### src/rtl/mac_dot_sequencer_if.sv
// Operand-stream, MAC-drive and result ports of the dot-product sequencer.
// master = sequencer side, slave = environment (source, MAC, consumer).
interface mac_dot_sequencer_if #(
    parameter int DATA_WIDTH = 16
);
    logic                  in_valid;
    logic                  in_ready;
    logic [DATA_WIDTH-1:0] in_m;
    logic [DATA_WIDTH-1:0] in_q;
    logic                  in_last;

    logic                  mac_start;
    logic                  mac_clr_acc;
    logic [DATA_WIDTH-1:0] mac_m;
    logic [DATA_WIDTH-1:0] mac_q;
    logic                  mac_ready;
    logic [39:0]           mac_product;

    logic                  res_valid;
    logic                  res_ready;
    logic [39:0]           res_data;
    logic                  res_sat;
    logic                  busy;

    modport master (
        input  in_valid, in_m, in_q, in_last,
        input  mac_ready, mac_product, res_ready,
        output in_ready, mac_start, mac_clr_acc, mac_m, mac_q,
        output res_valid, res_data, res_sat, busy
    );

    modport slave (
        output in_valid, in_m, in_q, in_last,
        output mac_ready, mac_product, res_ready,
        input  in_ready, mac_start, mac_clr_acc, mac_m, mac_q,
        input  res_valid, res_data, res_sat, busy
    );
endinterface

### src/rtl/mac_dot_sequencer.sv
// Streams buffered operand pairs through a single-shot MAC, returns dot products.
// Optional MAC_SEQ_SAT_EN clamps results to signed 32-bit and flags res_sat.
module mac_dot_sequencer #(
    parameter int DATA_WIDTH = 16,
    parameter int DEPTH      = 8
) (
    input logic                clk,
    input logic                rst_n,
    mac_dot_sequencer_if.master bus
);
    localparam int AW = $clog2(DEPTH);

    typedef struct packed {
        logic [DATA_WIDTH-1:0] m;
        logic [DATA_WIDTH-1:0] q;
        logic                  last;
    } pair_t;

    typedef enum logic [2:0] {
        IDLE, CLEAR, ISSUE, WAIT, SETTLE, RESULT
    } state_t;

    state_t state, state_n;

    pair_t          mem [DEPTH];
    logic [AW:0]    wr_ptr, rd_ptr;
    logic           full, empty, push, pop;
    pair_t          head;

    logic [DATA_WIDTH-1:0] mac_m_r, mac_q_r;
    logic           cur_last, in_vector;
    logic [39:0]    res_data_r, cap_data;
    logic           res_sat_r, cap_sat;
    logic           set_vec, clr_vec, capture;

    // Extra pointer bit separates full from empty when indices match
    assign empty = (wr_ptr == rd_ptr);
    assign full  = (wr_ptr[AW] != rd_ptr[AW]) &&
                   (wr_ptr[AW-1:0] == rd_ptr[AW-1:0]);
    assign push  = bus.in_valid && !full;
    assign head  = mem[rd_ptr[AW-1:0]];

    always_ff @(posedge clk) begin
        if (push) begin
            mem[wr_ptr[AW-1:0]] <= '{bus.in_m, bus.in_q, bus.in_last};
        end
    end

    always_ff @(posedge clk) begin
        if (rst_n) begin
            wr_ptr <= '0;
            rd_ptr <= '0;
        end else begin
            if (push) wr_ptr <= wr_ptr + 1'b1;
            if (pop)  rd_ptr <= rd_ptr + 1'b1;
        end
    end

    always_ff @(posedge clk) begin
        if (rst_n) state <= IDLE;
        else       state <= state_n;
    end

    always_comb begin
        state_n = state;
        unique case (state)
            IDLE:   if (!empty) state_n = in_vector ? ISSUE : CLEAR;
            CLEAR:  state_n = ISSUE;
            ISSUE:  state_n = WAIT;
            WAIT: begin
                if (bus.mac_ready) begin
                    if (cur_last)   state_n = SETTLE;
                    else if (empty) state_n = IDLE;
                    else            state_n = ISSUE;
                end
            end
            SETTLE: state_n = RESULT;
            RESULT: if (bus.res_ready) state_n = IDLE;
            default: state_n = IDLE;
        endcase
    end

    always_comb begin
        pop     = 1'b0;
        set_vec = 1'b0;
        clr_vec = 1'b0;
        capture = 1'b0;
        unique case (1'b1)
            (state == IDLE):  pop = !empty && in_vector;
            (state == CLEAR): begin
                pop     = 1'b1;
                set_vec = 1'b1;
            end
            (state == WAIT): begin
                pop     = bus.mac_ready && !cur_last && !empty;
                clr_vec = bus.mac_ready && cur_last;
            end
            (state == SETTLE): capture = 1'b1;
            default: ;
        endcase
    end

`ifdef MAC_SEQ_SAT_EN
    localparam logic signed [39:0] SAT_MAX = 40'sh00_7FFF_FFFF;
    localparam logic signed [39:0] SAT_MIN = 40'shFF_8000_0000;

    always_comb begin
        cap_data = bus.mac_product;
        cap_sat  = 1'b0;
        if ($signed(bus.mac_product) > SAT_MAX) begin
            cap_data = SAT_MAX;
            cap_sat  = 1'b1;
        end else if ($signed(bus.mac_product) < SAT_MIN) begin
            cap_data = SAT_MIN;
            cap_sat  = 1'b1;
        end
    end
`else
    assign cap_data = bus.mac_product;
    assign cap_sat  = 1'b0;
`endif

    always_ff @(posedge clk) begin
        if (rst_n) begin
            mac_m_r    <= '0;
            mac_q_r    <= '0;
            cur_last   <= 1'b0;
            in_vector  <= 1'b0;
            res_data_r <= '0;
            res_sat_r  <= 1'b0;
        end else begin
            if (pop) begin
                mac_m_r  <= head.m;
                mac_q_r  <= head.q;
                cur_last <= head.last;
            end
            if (set_vec)      in_vector <= 1'b1;
            else if (clr_vec) in_vector <= 1'b0;
            if (capture) begin
                res_data_r <= cap_data;
                res_sat_r  <= cap_sat;
            end
        end
    end

    assign bus.in_ready    = !full;
    assign bus.mac_start   = (state == ISSUE);
    assign bus.mac_clr_acc = (state == CLEAR);
    assign bus.mac_m       = mac_m_r;
    assign bus.mac_q       = mac_q_r;
    assign bus.res_valid   = (state == RESULT);
    assign bus.res_data    = res_data_r;
    assign bus.res_sat     = res_sat_r;
    assign bus.busy        = (state != IDLE);
endmodule

### src/flat_wrapper.sv
// flat-port wrapper written by rule: the top's interface ports become plain ports
module mac_dot_sequencer_flat 
#(
    parameter int DATA_WIDTH = 16,
    parameter int DEPTH      = 8
)
  (clk, rst_n, bus_in_valid, bus_in_m, bus_in_q, bus_in_last, bus_mac_ready, bus_mac_product, bus_res_ready, bus_in_ready, bus_mac_start, bus_mac_clr_acc, bus_mac_m, bus_mac_q, bus_res_valid, bus_res_data, bus_res_sat, bus_busy);
  mac_dot_sequencer_if #(.DATA_WIDTH(DATA_WIDTH)) bus_i ();
  input logic clk;
  input logic rst_n;
  input wire logic [$bits(bus_i.in_valid)-1:0] bus_in_valid;
  input wire logic [$bits(bus_i.in_m)-1:0] bus_in_m;
  input wire logic [$bits(bus_i.in_q)-1:0] bus_in_q;
  input wire logic [$bits(bus_i.in_last)-1:0] bus_in_last;
  input wire logic [$bits(bus_i.mac_ready)-1:0] bus_mac_ready;
  input wire logic [$bits(bus_i.mac_product)-1:0] bus_mac_product;
  input wire logic [$bits(bus_i.res_ready)-1:0] bus_res_ready;
  output wire logic [$bits(bus_i.in_ready)-1:0] bus_in_ready;
  output wire logic [$bits(bus_i.mac_start)-1:0] bus_mac_start;
  output wire logic [$bits(bus_i.mac_clr_acc)-1:0] bus_mac_clr_acc;
  output wire logic [$bits(bus_i.mac_m)-1:0] bus_mac_m;
  output wire logic [$bits(bus_i.mac_q)-1:0] bus_mac_q;
  output wire logic [$bits(bus_i.res_valid)-1:0] bus_res_valid;
  output wire logic [$bits(bus_i.res_data)-1:0] bus_res_data;
  output wire logic [$bits(bus_i.res_sat)-1:0] bus_res_sat;
  output wire logic [$bits(bus_i.busy)-1:0] bus_busy;
  assign bus_i.in_valid = bus_in_valid;
  assign bus_i.in_m = bus_in_m;
  assign bus_i.in_q = bus_in_q;
  assign bus_i.in_last = bus_in_last;
  assign bus_i.mac_ready = bus_mac_ready;
  assign bus_i.mac_product = bus_mac_product;
  assign bus_i.res_ready = bus_res_ready;
  assign bus_in_ready = bus_i.in_ready;
  assign bus_mac_start = bus_i.mac_start;
  assign bus_mac_clr_acc = bus_i.mac_clr_acc;
  assign bus_mac_m = bus_i.mac_m;
  assign bus_mac_q = bus_i.mac_q;
  assign bus_res_valid = bus_i.res_valid;
  assign bus_res_data = bus_i.res_data;
  assign bus_res_sat = bus_i.res_sat;
  assign bus_busy = bus_i.busy;
  mac_dot_sequencer #(.DATA_WIDTH(DATA_WIDTH), .DEPTH(DEPTH)) u_core (.clk(clk), .rst_n(rst_n), .bus(bus_i));
endmodule
### config.mk
export PLATFORM = ihp-sg13g2
export DESIGN_NAME = mac_dot_sequencer_flat
export DESIGN_NICKNAME = d
export VERILOG_FILES = /design/src/rtl/mac_dot_sequencer_if.sv /design/src/rtl/mac_dot_sequencer.sv /design/src/flat_wrapper.sv
export SDC_FILE = /design/constraint.sdc
export NUM_CORES = 1
export LEC_CHECK = 0
export ABC_AREA = 1
export BUFFER_PORTS_ARGS = -buffer_cell sg13g2_buf_2
export CAP_MARGIN = 10
export CORE_UTILIZATION = 50
export DETAILED_ROUTE_END_ITERATION = 8
export HOLD_SLACK_MARGIN = 0.06
export PLACE_DENSITY = 0.82
export SLEW_MARGIN = 20
export SYNTH_ARGS = -nofsm -noshare
export SYNTH_HDL_FRONTEND = slang
export SYNTH_SLANG_ARGS = --single-unit
### constraint.sdc
create_clock -name clk -period 1.5 [get_ports clk]
set_input_delay 0.075 -clock clk [delete_from_list [all_inputs] [get_ports clk]]
set_output_delay 0.075 -clock clk [all_outputs]
set_load 0.01 [all_outputs]
==> results of run 1 <==
cells in the mapped netlist, types with 9 or more instances:
cell type / count / share of area (%)
nand2_1: 699 / 15
nand3_1: 431 / 12
dfrbpq_1: 349 / 52
nand2b_1: 128 / 3.5
a21oi_1: 103 / 2.8
buf_1: 88 / 1.9
inv_1: 85 / 1.4
nor2_1: 64 / 1.4
buf_2: 63 / 1.7
o21ai_1: 47 / 1.3
buf_8: 33 / 2.4
buf_4: 16 / 0.71
buf_16: 11 / 1.5
nand4_1: 9 / 0.30
kinds of logic after synthesis:
kind of cell | count (synthesis)
compound gates | 158
flops | 349
xor+xnor | 8
simple gates | 1351
other cells | 2
buf+inv | 299
repair_timing:
item / CTS / global route
pin swaps: 0 / 5
endpoints found under the setup margin: 2 / 168
endpoints found under the hold margin: 310 / 0
hold buffers: 76 / 0
setup buffers: 0 / 8
resized for setup: 3 / 29
cell type report:
| cell class | instances | area (sq um) |
|---|---|---|
| inverters | 88 | 484.4 |
| flip-flops and latches | 349 | 17100 |
| repair buffers | 516 | 5053 |
| tie cells | 350 | 2540 |
| fillers | 3287 | 24600 |
| multi-input cells | 1517 | 12490 |
| clock buffers | 58 | 2413 |
registers in the layout, summed over array words and instances, names as in the netlist:
register             count
u_core.rd_ptr            4
u_core.bus.mac_m        16
u_core.mem             264
u_core.cur_last          1
u_core.bus.mac_q        16
u_core.bus.res_data     40
u_core.in_vector         1
u_core.wr_ptr            4
u_core.state             3
report_power, final:
part,total [mW],switching (mW),internal (mW)
Combinational,6.28,3.83,2.45
Sequential,15.7,0.651,15.0
Clock,7.87,2.75,5.11
Total,29.8,7.23,22.6
worst paths after layout:
check                                             from                              endpoint  slack, ns
setup reg to reg         u_core.rd_ptr[1]$_SDFFE_PP0P_            u_core.mem[3][9]$_DFFE_PP_       0.05
hold / removal                            bus_in_valid         u_core.wr_ptr[3]$_SDFFE_PP0P_       0.10
setup / recovery         u_core.rd_ptr[1]$_SDFFE_PP0P_            u_core.mem[3][9]$_DFFE_PP_       0.05
hold reg to reg   u_core.bus.res_data[26]$_SDFFE_PP0P_  u_core.bus.res_data[26]$_SDFFE_PP0P_       0.29
critical path, cell delays in order (launching register included):
cell and delay (ns):
dfrbpq_1 0.20, xor2_1 0.12, nor2_2 0.09, nand3_1 0.15
buf_2 0.16, buf_1 0.11, nand4_1 0.07, buf_4 0.14
buf_1 0.16, nand2_1 0.08, nand2_1 0.05
layer usage:
layer	wire length, um	vias to the layer above
Metal5	60	-
Metal4	5958	13
Metal3	34080	910
Metal2	36900	7738
Metal1	-	8309
==> impl_results.md, run 1 <==
* Outcome: completed
* Yosys cell types at 24
* Worst voltage drop across the vdd grid at just over 20000 uV
* Actual slew at the worst max-slew pin at about 0.25 ns
* Post-Place Worst Slack at approximately 0.011 ns
* Detailed-route wire length per cell at 26.75 um
* Number of standard cells after synthesis at around 2.2k
* Clock tree from TritonCTS: done
* Most congested layer reported by global routing: Metal2
* Initial antenna violation count at 0
* Sequential cell area fraction in the yosys report at approximately 52%
* Final min period at between 1 and 1.5 ns
* Main combinational cell family by area after synthesis: simple AND/OR/NAND/NOR gates
* Worst hold path depth at 4
* Die Outline Area at ~85000 sq um
* First-pass GRT wire length at ~120000 um
* Cell area after placement at between 30000 and 40000 sq um
* Worst hold slack at about 0.10 ns
* Total length of routed wires at 77000 um
* Metal4 capacity usage during global routing at less than 1%
* Period utilization at a little over nine tenths
* Residual antenna-violating net count after detailed routing at 0
* Inst Count DP at 2736
* Port Buf Inserts at around 150
* Skew-Pair Late Insertion Delay at roughly 0.33 ns
* Root Driver: buf_8
* Synth warn at 1
* Compound-gate portion of the synthesized area at under 10%
* Simple-gate portion of the synthesized area at between 30% and 40%
* Fin nets at between 2k and 3k
* Final Util at about three fifths
* Leakage power at 1790 nW
* Ratio of cells with drive above 1 in the final layout at 11.08%
* X dimension of the die at about 290 um
* Power density normalized to cell area at approximately 740 nW/um^2
* Growth of design area from synthesis to finish at 22.22%
* Count of cells along the worst register-to-register path at 10
* Number of iterations in the first detailed-routing pass at 4
* Worst min path class: input port to flop
* Nature of the critical path startpoint: flop
* Final setup skew at slightly above 0.008 ns
* Vias per Instance at between 5 and 6
* Maximum number of pins on one net before global-route repair at 9
* Max capacitance violation total at 0
* Peak clock frequency supported by timing at roughly 700 MHz
* Final GP Congestion at roughly 0.49
* Cell area after synthesis at 32790 sq um
* Most common cell after layout, fill and taps aside: nand2_1
* Number of buffers created by CTS at 53
* GRT Overall Usage at 11.64%
* Post-layout instance count excluding filler cells at about 2.9k
* Worst-path fanout max at 7
* Average cell area after synthesis at 15.13 sq um
* Primary flip-flop cell chosen by synthesis mapping: dfrbpq_1
* Die height at 291.1 um
* Metal2 track demand over resource in global routing at 28.66%
* Buffer depth of the longest clock path at 3
* Core footprint at 64670 sq um
* Metal3 Track Usage GR at around 18%
* Mux cell area share after synthesis at 0%
* Worst Setup End Kind: flop
* Most frequent cells in the layout: nand2_1 (698), nand3_1 (431), dfrbpq_1 (349), tiehi (349), buf_2 (222)
* Via count of the first global-routing pass at about 16k
* Post-route setup slack at 0.05380 ns
* Total number of vias at approximately 17k
* Pins over their fanout limit at 0
* Number of violations reported at the end of detailed-routing iteration 0 at around 1.3k
* Antenna cell count at 0
* Post-synthesis sequential element count at approximately 350
* Total design power at 29.83 mW
* Post-route cell area at 40070 sq um
* Final setup TNS at 0 ns
* Sum of net half-perimeters after detailed placement at ~55000 um
* Max Slew Vio Count at 0
* Count of final hold-check violations at 0
* Final global-route overflow total at 0
* Top-Level Pins at ~160
* Arr. time, crit path at approximately 1.7 ns
* Normalized max-slew margin at between 80 and 90%
* Number of tap cells inserted at 0
* Number of clock sinks at 349
* Remaining routing DRC violations at 0
* XOR/XNOR share of the synthesized area at less than 1%
* Row count at 67
* CTS clk-pin slew, worst paths at roughly 0.03 ns
* Number of failing setup endpoints in the final timing report at 0
* Critical path data required time at between 1.5 and 2 ns
* Initial cell density of the core at about half
* Worst setup path category: flop to flop
* Count of H-tree levels built during CTS at 3
Note: power is estimated with default switching activity, not from simulation.
==> run 2: changes to the inputs <==
PLACE_DENSITY = 0.79   (was 0.82)
==> run 2 against run 1 <==
Net effect: sequential power hardly changed; critical path type unchanged; cell count grew 0.17%; largest power group unchanged; power is essentially flat; largest cell class unchanged.
==> impl_results.md, run 2 (synthesis results as in run 1) <==
* Worst min path class: input port to flop
* Fin nets at slightly below 3k
* X dimension of the die at between 200 and 300 um
* Buffer depth of the longest clock path at 3
* Final setup skew at between 0.01 and 0.015 ns
* Most frequent cells in the layout: nand2_1 (699), nand3_1 (431), dfrbpq_1 (349), tiehi (349), buf_2 (216)
* Die height at ~290 um
* Worst Setup End Kind: flop
* Final global-route overflow total at 0
* Count of H-tree levels built during CTS at 3
* First-pass GRT wire length at roughly 120000 um
* FF-to-FF Start: u_core.rd_ptr[1]$_SDFFE_PP0P_
* Initial antenna violation count at 1
* Final Util at about 62%
* Remaining routing DRC violations at 0
* Final GP Congestion at 0.4965
* Inst Count DP at 2745
* Sum of routed wire segments on Metal2 at approximately 38000 um
* Period utilization at between 90% and 100%
* Via count of the first global-routing pass at 16.38k
* Number of iterations in the first detailed-routing pass at 5
* Number of violations reported at the end of detailed-routing iteration 0 at between 1k and 1.5k
* Critical path data required time at ~1.7 ns
* Normalized max-slew margin at 88.61%
* Final min period at 1.458 ns
* Top-Level Pins at approximately 160
* Arr. time, crit path at around 1.7 ns
* Nature of the critical path startpoint: flop
* Routed wire length on Metal4 at 4932 um
* Root Driver: buf_8
* Total number of vias at approximately 17k
* Endpoint of the worst register-to-register path: u_core.bus.mac_m[7]$_SDFFE_PP0P_
* GRT Overall Usage at around 11%
* Source of the worst hold timing path: bus_in_valid
* Most common cell after layout, fill and taps aside: nand2_1
* Sum of net half-perimeters after detailed placement at approximately 55000 um
* Total length of routed wires at 75650 um
* Post-layout instance count excluding filler cells at 2883
* Worst hold path depth at 6
* Worst setup path category: flop to flop
* Die Outline Area at approximately 85000 sq um
* Core footprint at roughly 65000 sq um
* Worst voltage drop across the vdd grid at around 14000 uV
* Number of clock sinks at 349
* Count of cells along the worst register-to-register path at 10
* Hold EP: u_core.mem[4][5]$_DFFE_PP_
* Power density normalized to cell area at between 700 and 800 nW/um^2
* Worst-path fanout max at 8
* CTS clk-pin slew, worst paths at around 0.030 ns
* Port Buf Inserts at 154
* Vias per Instance at approximately 6
* Initial cell density of the core at 50.70%
* Flip-flop count of the largest register after layout at around 260
* Outcome: completed
* Actual slew at the worst max-slew pin at ~0.29 ns
* Max capacitance violation total at 0
* Pins over their fanout limit at 0
* Maximum number of pins on one net before global-route repair at 9
* Detailed-route wire length per cell at about 26 um
* Number of tap cells inserted at 0
* Residual antenna-violating net count after detailed routing at 0
* Ratio of cells with drive above 1 in the final layout at 11.52%
* Skew-Pair Late Insertion Delay at 0.33 ns
* Leakage power at between 1500 and 2000 nW
* Max Slew Vio Count at 0
* Growth of design area from synthesis to finish at 23.18%
* Row count at 67
* Number of buffers created by CTS at between 50 and 60
* Worst reg-to-reg setup slack at 0.04 ns
* Number of failing setup endpoints in the final timing report at 0
* Clock tree from TritonCTS: done
* Peak clock frequency supported by timing at between 600 and 700 MHz
* Routed wl Metal3 at between 30000 and 40000 um
* Worst hold slack at roughly 0.20 ns
* Count of final hold-check violations at 0
* Setup repair after global routing missed its margin: yes
-- run 2: changes by cell type in the layout (fill, tap and decap cells not counted), sizes merged --
cell / previous run / this run
buf: 498 / 501
antennanp: 0 / 1
dlygate4sd3: 76 / 77
-- run 2: worst max path at each step --
| stage | startpoint | endpoint | slack (ns) | cells past startpoint |
|---|---|---|---|---|
| 2_1_floorplan | u_core.rd_ptr[0]$_SDFFE_PP0P_ | u_core.mem[4][22]$_DFFE_PP_ | 0.25 | 13 |
| 3_3_place_gp | u_core.rd_ptr[1]$_SDFFE_PP0P_ | u_core.bus.mac_q[1]$_SDFFE_PP0P_ | 0.07 | 9 |
| 3_5_place_dp | u_core.rd_ptr[0]$_SDFFE_PP0P_ | u_core.bus.mac_q[0]$_SDFFE_PP0P_ | -0.13 | 12 |
| 4_1_cts | u_core.rd_ptr[0]$_SDFFE_PP0P_ | u_core.bus.mac_m[12]$_SDFFE_PP0P_ | 0.003 | 11 |
| 5_1_grt | u_core.rd_ptr[1]$_SDFFE_PP0P_ | u_core.bus.mac_m[7]$_SDFFE_PP0P_ | -0.06 | 10 |
| 6_report | u_core.rd_ptr[1]$_SDFFE_PP0P_ | u_core.bus.mac_m[7]$_SDFFE_PP0P_ | 0.04 | 10 |
-- run 2: critical path, cell delays in order (launching register included) --
cell,delay (ns)
dfrbpq_1,0.20
inv_1,0.12
nor2_1,0.13
buf_2,0.18
buf_1,0.21
a21oi_1,0.12
nand3_1,0.07
nand2_1,0.13
nand2_1,0.07
nand2_1,0.06
nor2_1,0.05
-- run 2: repair_timing --
action / CTS / global route
pin swaps: 0 / 5
gates resized for setup: 2 / 18
hold endpoints to repair: 310 / 0
hold buffers: 77 / 0
endpoints found under the setup margin: 10 / 186
setup buffers: 0 / 2
-- run 2: where the power goes --
part	total (mW)	switching [mW]	internal, mW
sequential	15.6	0.619	15.0
clock	7.86	2.74	5.11
combinational	6.32	3.79	2.54
-- run 2: final cells by class --
type | count | area, sq um
Inverter | 88 | 486.3
Antenna cell | 1 | 5.443
Timing Repair Buffer | 520 | 5369
Sequential cell | 349 | 17100
Tie cell | 350 | 2540
Clock buffer | 58 | 2413
Multi-Input combinational cell | 1517 | 12480
Fill cell | 3206 | 24290
-- run 2: per-stage QoR --
stage / setup TNS (ns) / setup WS (ns) / area (sq um) / power (mW)
floorplan: 0 / 0.2484 / 35310 / 19.57
global placement: 0 / 0.07177 / 36610 / 21.43
detailed placement: -0.3662 / -0.1331 / 36620 / 21.67
CTS: 0 / 0.003056 / 40300 / 29.66
global route: -0.3707 / -0.06287 / 40390 / 30.98
finish: 0 / 0.04233 / 40390 / 29.83
-- run 2: metal layers --
layer	track usage [%]	vias up	share of wire, %
Metal3	17.70	736	44
Metal4	0.7679	22	6.5
Metal1	-	8319	-
Metal5	0	-	0.17
Metal2	28.39	7738	50
==> run 3: changes to the inputs <==
--- a/config.mk
+++ b/config.mk
@@ -10,6 +10,6 @@
 export CAP_MARGIN = 10
-export CORE_UTILIZATION = 50
+export CORE_UTILIZATION = 55
 export DETAILED_ROUTE_END_ITERATION = 8
 export HOLD_SLACK_MARGIN = 0.06
-export PLACE_DENSITY = 0.79
+export PLACE_DENSITY = 0.86
 export SLEW_MARGIN = 20
==> constraint.sdc (replaced) <==
create_clock -name clk -period 1.9 [get_ports clk]
set_input_delay 0.095 -clock clk [delete_from_list [all_inputs] [get_ports clk]]
set_output_delay 0.095 -clock clk [all_outputs]
set_load 0.05 [all_outputs]
==> run 3 against run 2 <==
Net effect: wire length fell by 0.47%; clock skew rose by 0.0054 ns; critical endpoint is now u_core.mem[0][14]$_DFFE_PP_; via count is essentially flat; count of clock-buffer cells in the layout unchanged; global-route usage up 1.1 points; clock power fell by 21%; largest power group unchanged; critical path type unchanged; combinational power fell by 11%; hold slack got worse by 0.017 ns; non-clock buffer count is 33 lower.
==> impl_results.md, run 3 (synthesis results as in run 1) <==
* Max incr delay on CP at approximately 0.27 ns
* Leakage power at between 1000 and 1500 nW
* Most common cell after layout, fill and taps aside: nand2_1
* Top cell family by delay on the critical path: simple AND/OR/NAND/NOR gates
* Antenna cell count at 0
* First-pass GRT wire length at approximately 120000 um
* Fin nets at roughly 3k
* Setup repair after global routing missed its margin: no
* Total length of routed wires at 75300 um
* Clock tree from TritonCTS: done
* Flip-flop count of the largest register after layout at 264
* Number of clock sinks at ~350
* Count of final hold-check violations at 0
* Cell breakdown of the critical path: xor2_1 -> nor2_2 -> nand3_1 -> nand2_2 -> nor2_2 -> buf_2 -> buf_1 -> nand3_1 -> nand2_1
* Number of failing setup endpoints in the final timing report at 0
* Top sig layer: Metal5
* Actual slew at the worst max-slew pin at 0.4606 ns
* Initial cell density of the core at a little under three fifths
* Max Slew Vio Count at 0
* Maximum number of pins on one net before global-route repair at 9
* Growth of design area from synthesis to finish at 20.93%
* Normalized max-slew margin at ~82%
* Number of buffers inserted to repair setup after CTS at 0
* GRT Overall Usage at roughly 13%
* Routed wire length on Metal4 at 5586 um
* Sum of routed wire segments on Metal2 at 36520 um
* Die Outline Area at roughly 80000 sq um
* Top-Level Pins at 156
* Peak clock frequency supported by timing at ~550 MHz
* X dimension of the die at between 200 and 300 um
* Root Driver: buf_8
* Vias per Instance at 5.899
* Post-route setup slack at between 0.07 and 0.08 ns
* Number of violations reported at the end of detailed-routing iteration 0 at between 1k and 1.5k
* Core footprint at 58990 sq um
* Total number of vias at between 15k and 20k
* Worst voltage drop across the vdd grid at about 29000 uV
* Final min period at roughly 1.8 ns
* Buffer depth of the longest clock path at 3
* Worst hold slack at ~0.18 ns
* Initial antenna violation count at 1
* Row count at between 60 and 70
* Post-Place Worst Slack at approximately 0.15 ns
* Worst Setup End Kind: flop
* CTS clk-pin slew, worst paths at around 0.030 ns
* Worst reg-to-reg setup slack at between 0.07 and 0.08 ns
* Critical path data required time at between 2 and 2.5 ns
* Number of buffers created by CTS at 53
* Final global-route overflow total at 0
* Combined buffer and inverter count along the critical path at 2
* Pins over their fanout limit at 0
* Count of H-tree levels built during CTS at 3
* Final setup TNS at 0 ns
* Number of iterations in the first detailed-routing pass at 5
* Port Buf Inserts at around 150
* Remaining routing DRC violations at 0
* Slowest cell on the critical path: dfrbpq_1
* Nature of the critical path startpoint: flop
* Worst min path class: input port to flop
* Sum of net half-perimeters after detailed placement at 54510 um
* Final setup skew at between 0.015 and 0.02 ns
* Arr. time, crit path at a little over 2 ns
* Via count of the first global-routing pass at roughly 17k
* Final GP Congestion at around 0.47
* Die height at approximately 280 um
* Period utilization at 96.12%
* Power density normalized to cell area at just over 600 nW/um^2
* Residual antenna-violating net count after detailed routing at 0
* Worst-path fanout max at 8
* Detailed-route wire length per cell at 26.43 um
* Outcome: completed
* Final Util at between 60% and 70%
* Skew-Pair Late Insertion Delay at around 0.33 ns
* Ratio of cells with drive above 1 in the final layout at ~8.7%
* Routed wl Metal3 at roughly 33000 um
* Number of tap cells inserted at 0
* Max capacitance violation total at 0
* Worst setup path category: flop to flop
* Most frequent cells in the layout: nand2_1 (699), nand3_1 (431), dfrbpq_1 (349), tiehi (349), buf_1 (236)
[run 3: cell count changes in the layout (fill, tap and decap cells not counted), sizes merged]
cell / change
antennanp: -1
buf: -32
dlygate4sd3: -1
[run 3: worst paths after layout]
check / startpoint / end / depth (start not counted)
setup / recovery: u_core.rd_ptr[1]$_SDFFE_PP0P_ / u_core.mem[0][14]$_DFFE_PP_ / 9
hold / removal: bus_in_valid / u_core.mem[6][19]$_DFFE_PP_ / 4
hold reg to reg: u_core.mem[5][30]$_DFFE_PP_ / u_core.mem[5][30]$_DFFE_PP_ / 2
setup reg to reg: u_core.rd_ptr[1]$_SDFFE_PP0P_ / u_core.mem[0][14]$_DFFE_PP_ / 9
[run 3: what timing repair did]
| item | in CTS | in global routing |
|---|---|---|
| endpoints found under the setup margin | 0 | 4 |
| hold endpoints to repair | 310 | 0 |
| gates resized for setup | 0 | 1 |
| hold buffers | 76 | 0 |
[run 3: final cells by class]
class / count / area, sq um
inverter: 88 / 484.4
timing repair buffer: 487 / 4641
clock buffer: 58 / 2413
tie: 350 / 2540
fill: 2769 / 19340
multi-input combinational: 1517 / 12480
sequential: 349 / 17100
[run 3: metal layers]
metal	global-route usage (%)	vias to the layer above
Metal1	-	8261
Metal2	31.19	7711
Metal3	19.25	817
Metal4	0.8675	18
Metal5	0.01786	-
[run 3: where the power goes]
part	switching (mW)	internal (mW)	total (mW)
clock	2.18	4.04	6.22
sequential	0.525	11.9	12.4
combinational	3.75	1.85	5.60
[run 3: stage by stage]
step / instances / total power, mW / cell area (sq um)
final: 2849 / 24.21 / 39650
after global routing: 2849 / 25.07 / 39650
after CTS: 2849 / 24.02 / 39650
after detailed placement: 2715 / 17.73 / 35990
after global placement: 2713 / 17.52 / 35980
after floorplan: 2515 / 16.21 / 35310
[run 3: tightest hold or removal path, stage by stage]
cell     delay, ns
buf_2         0.09
nand4_1       0.14
nand2_1       0.08
nand2_1       0.04
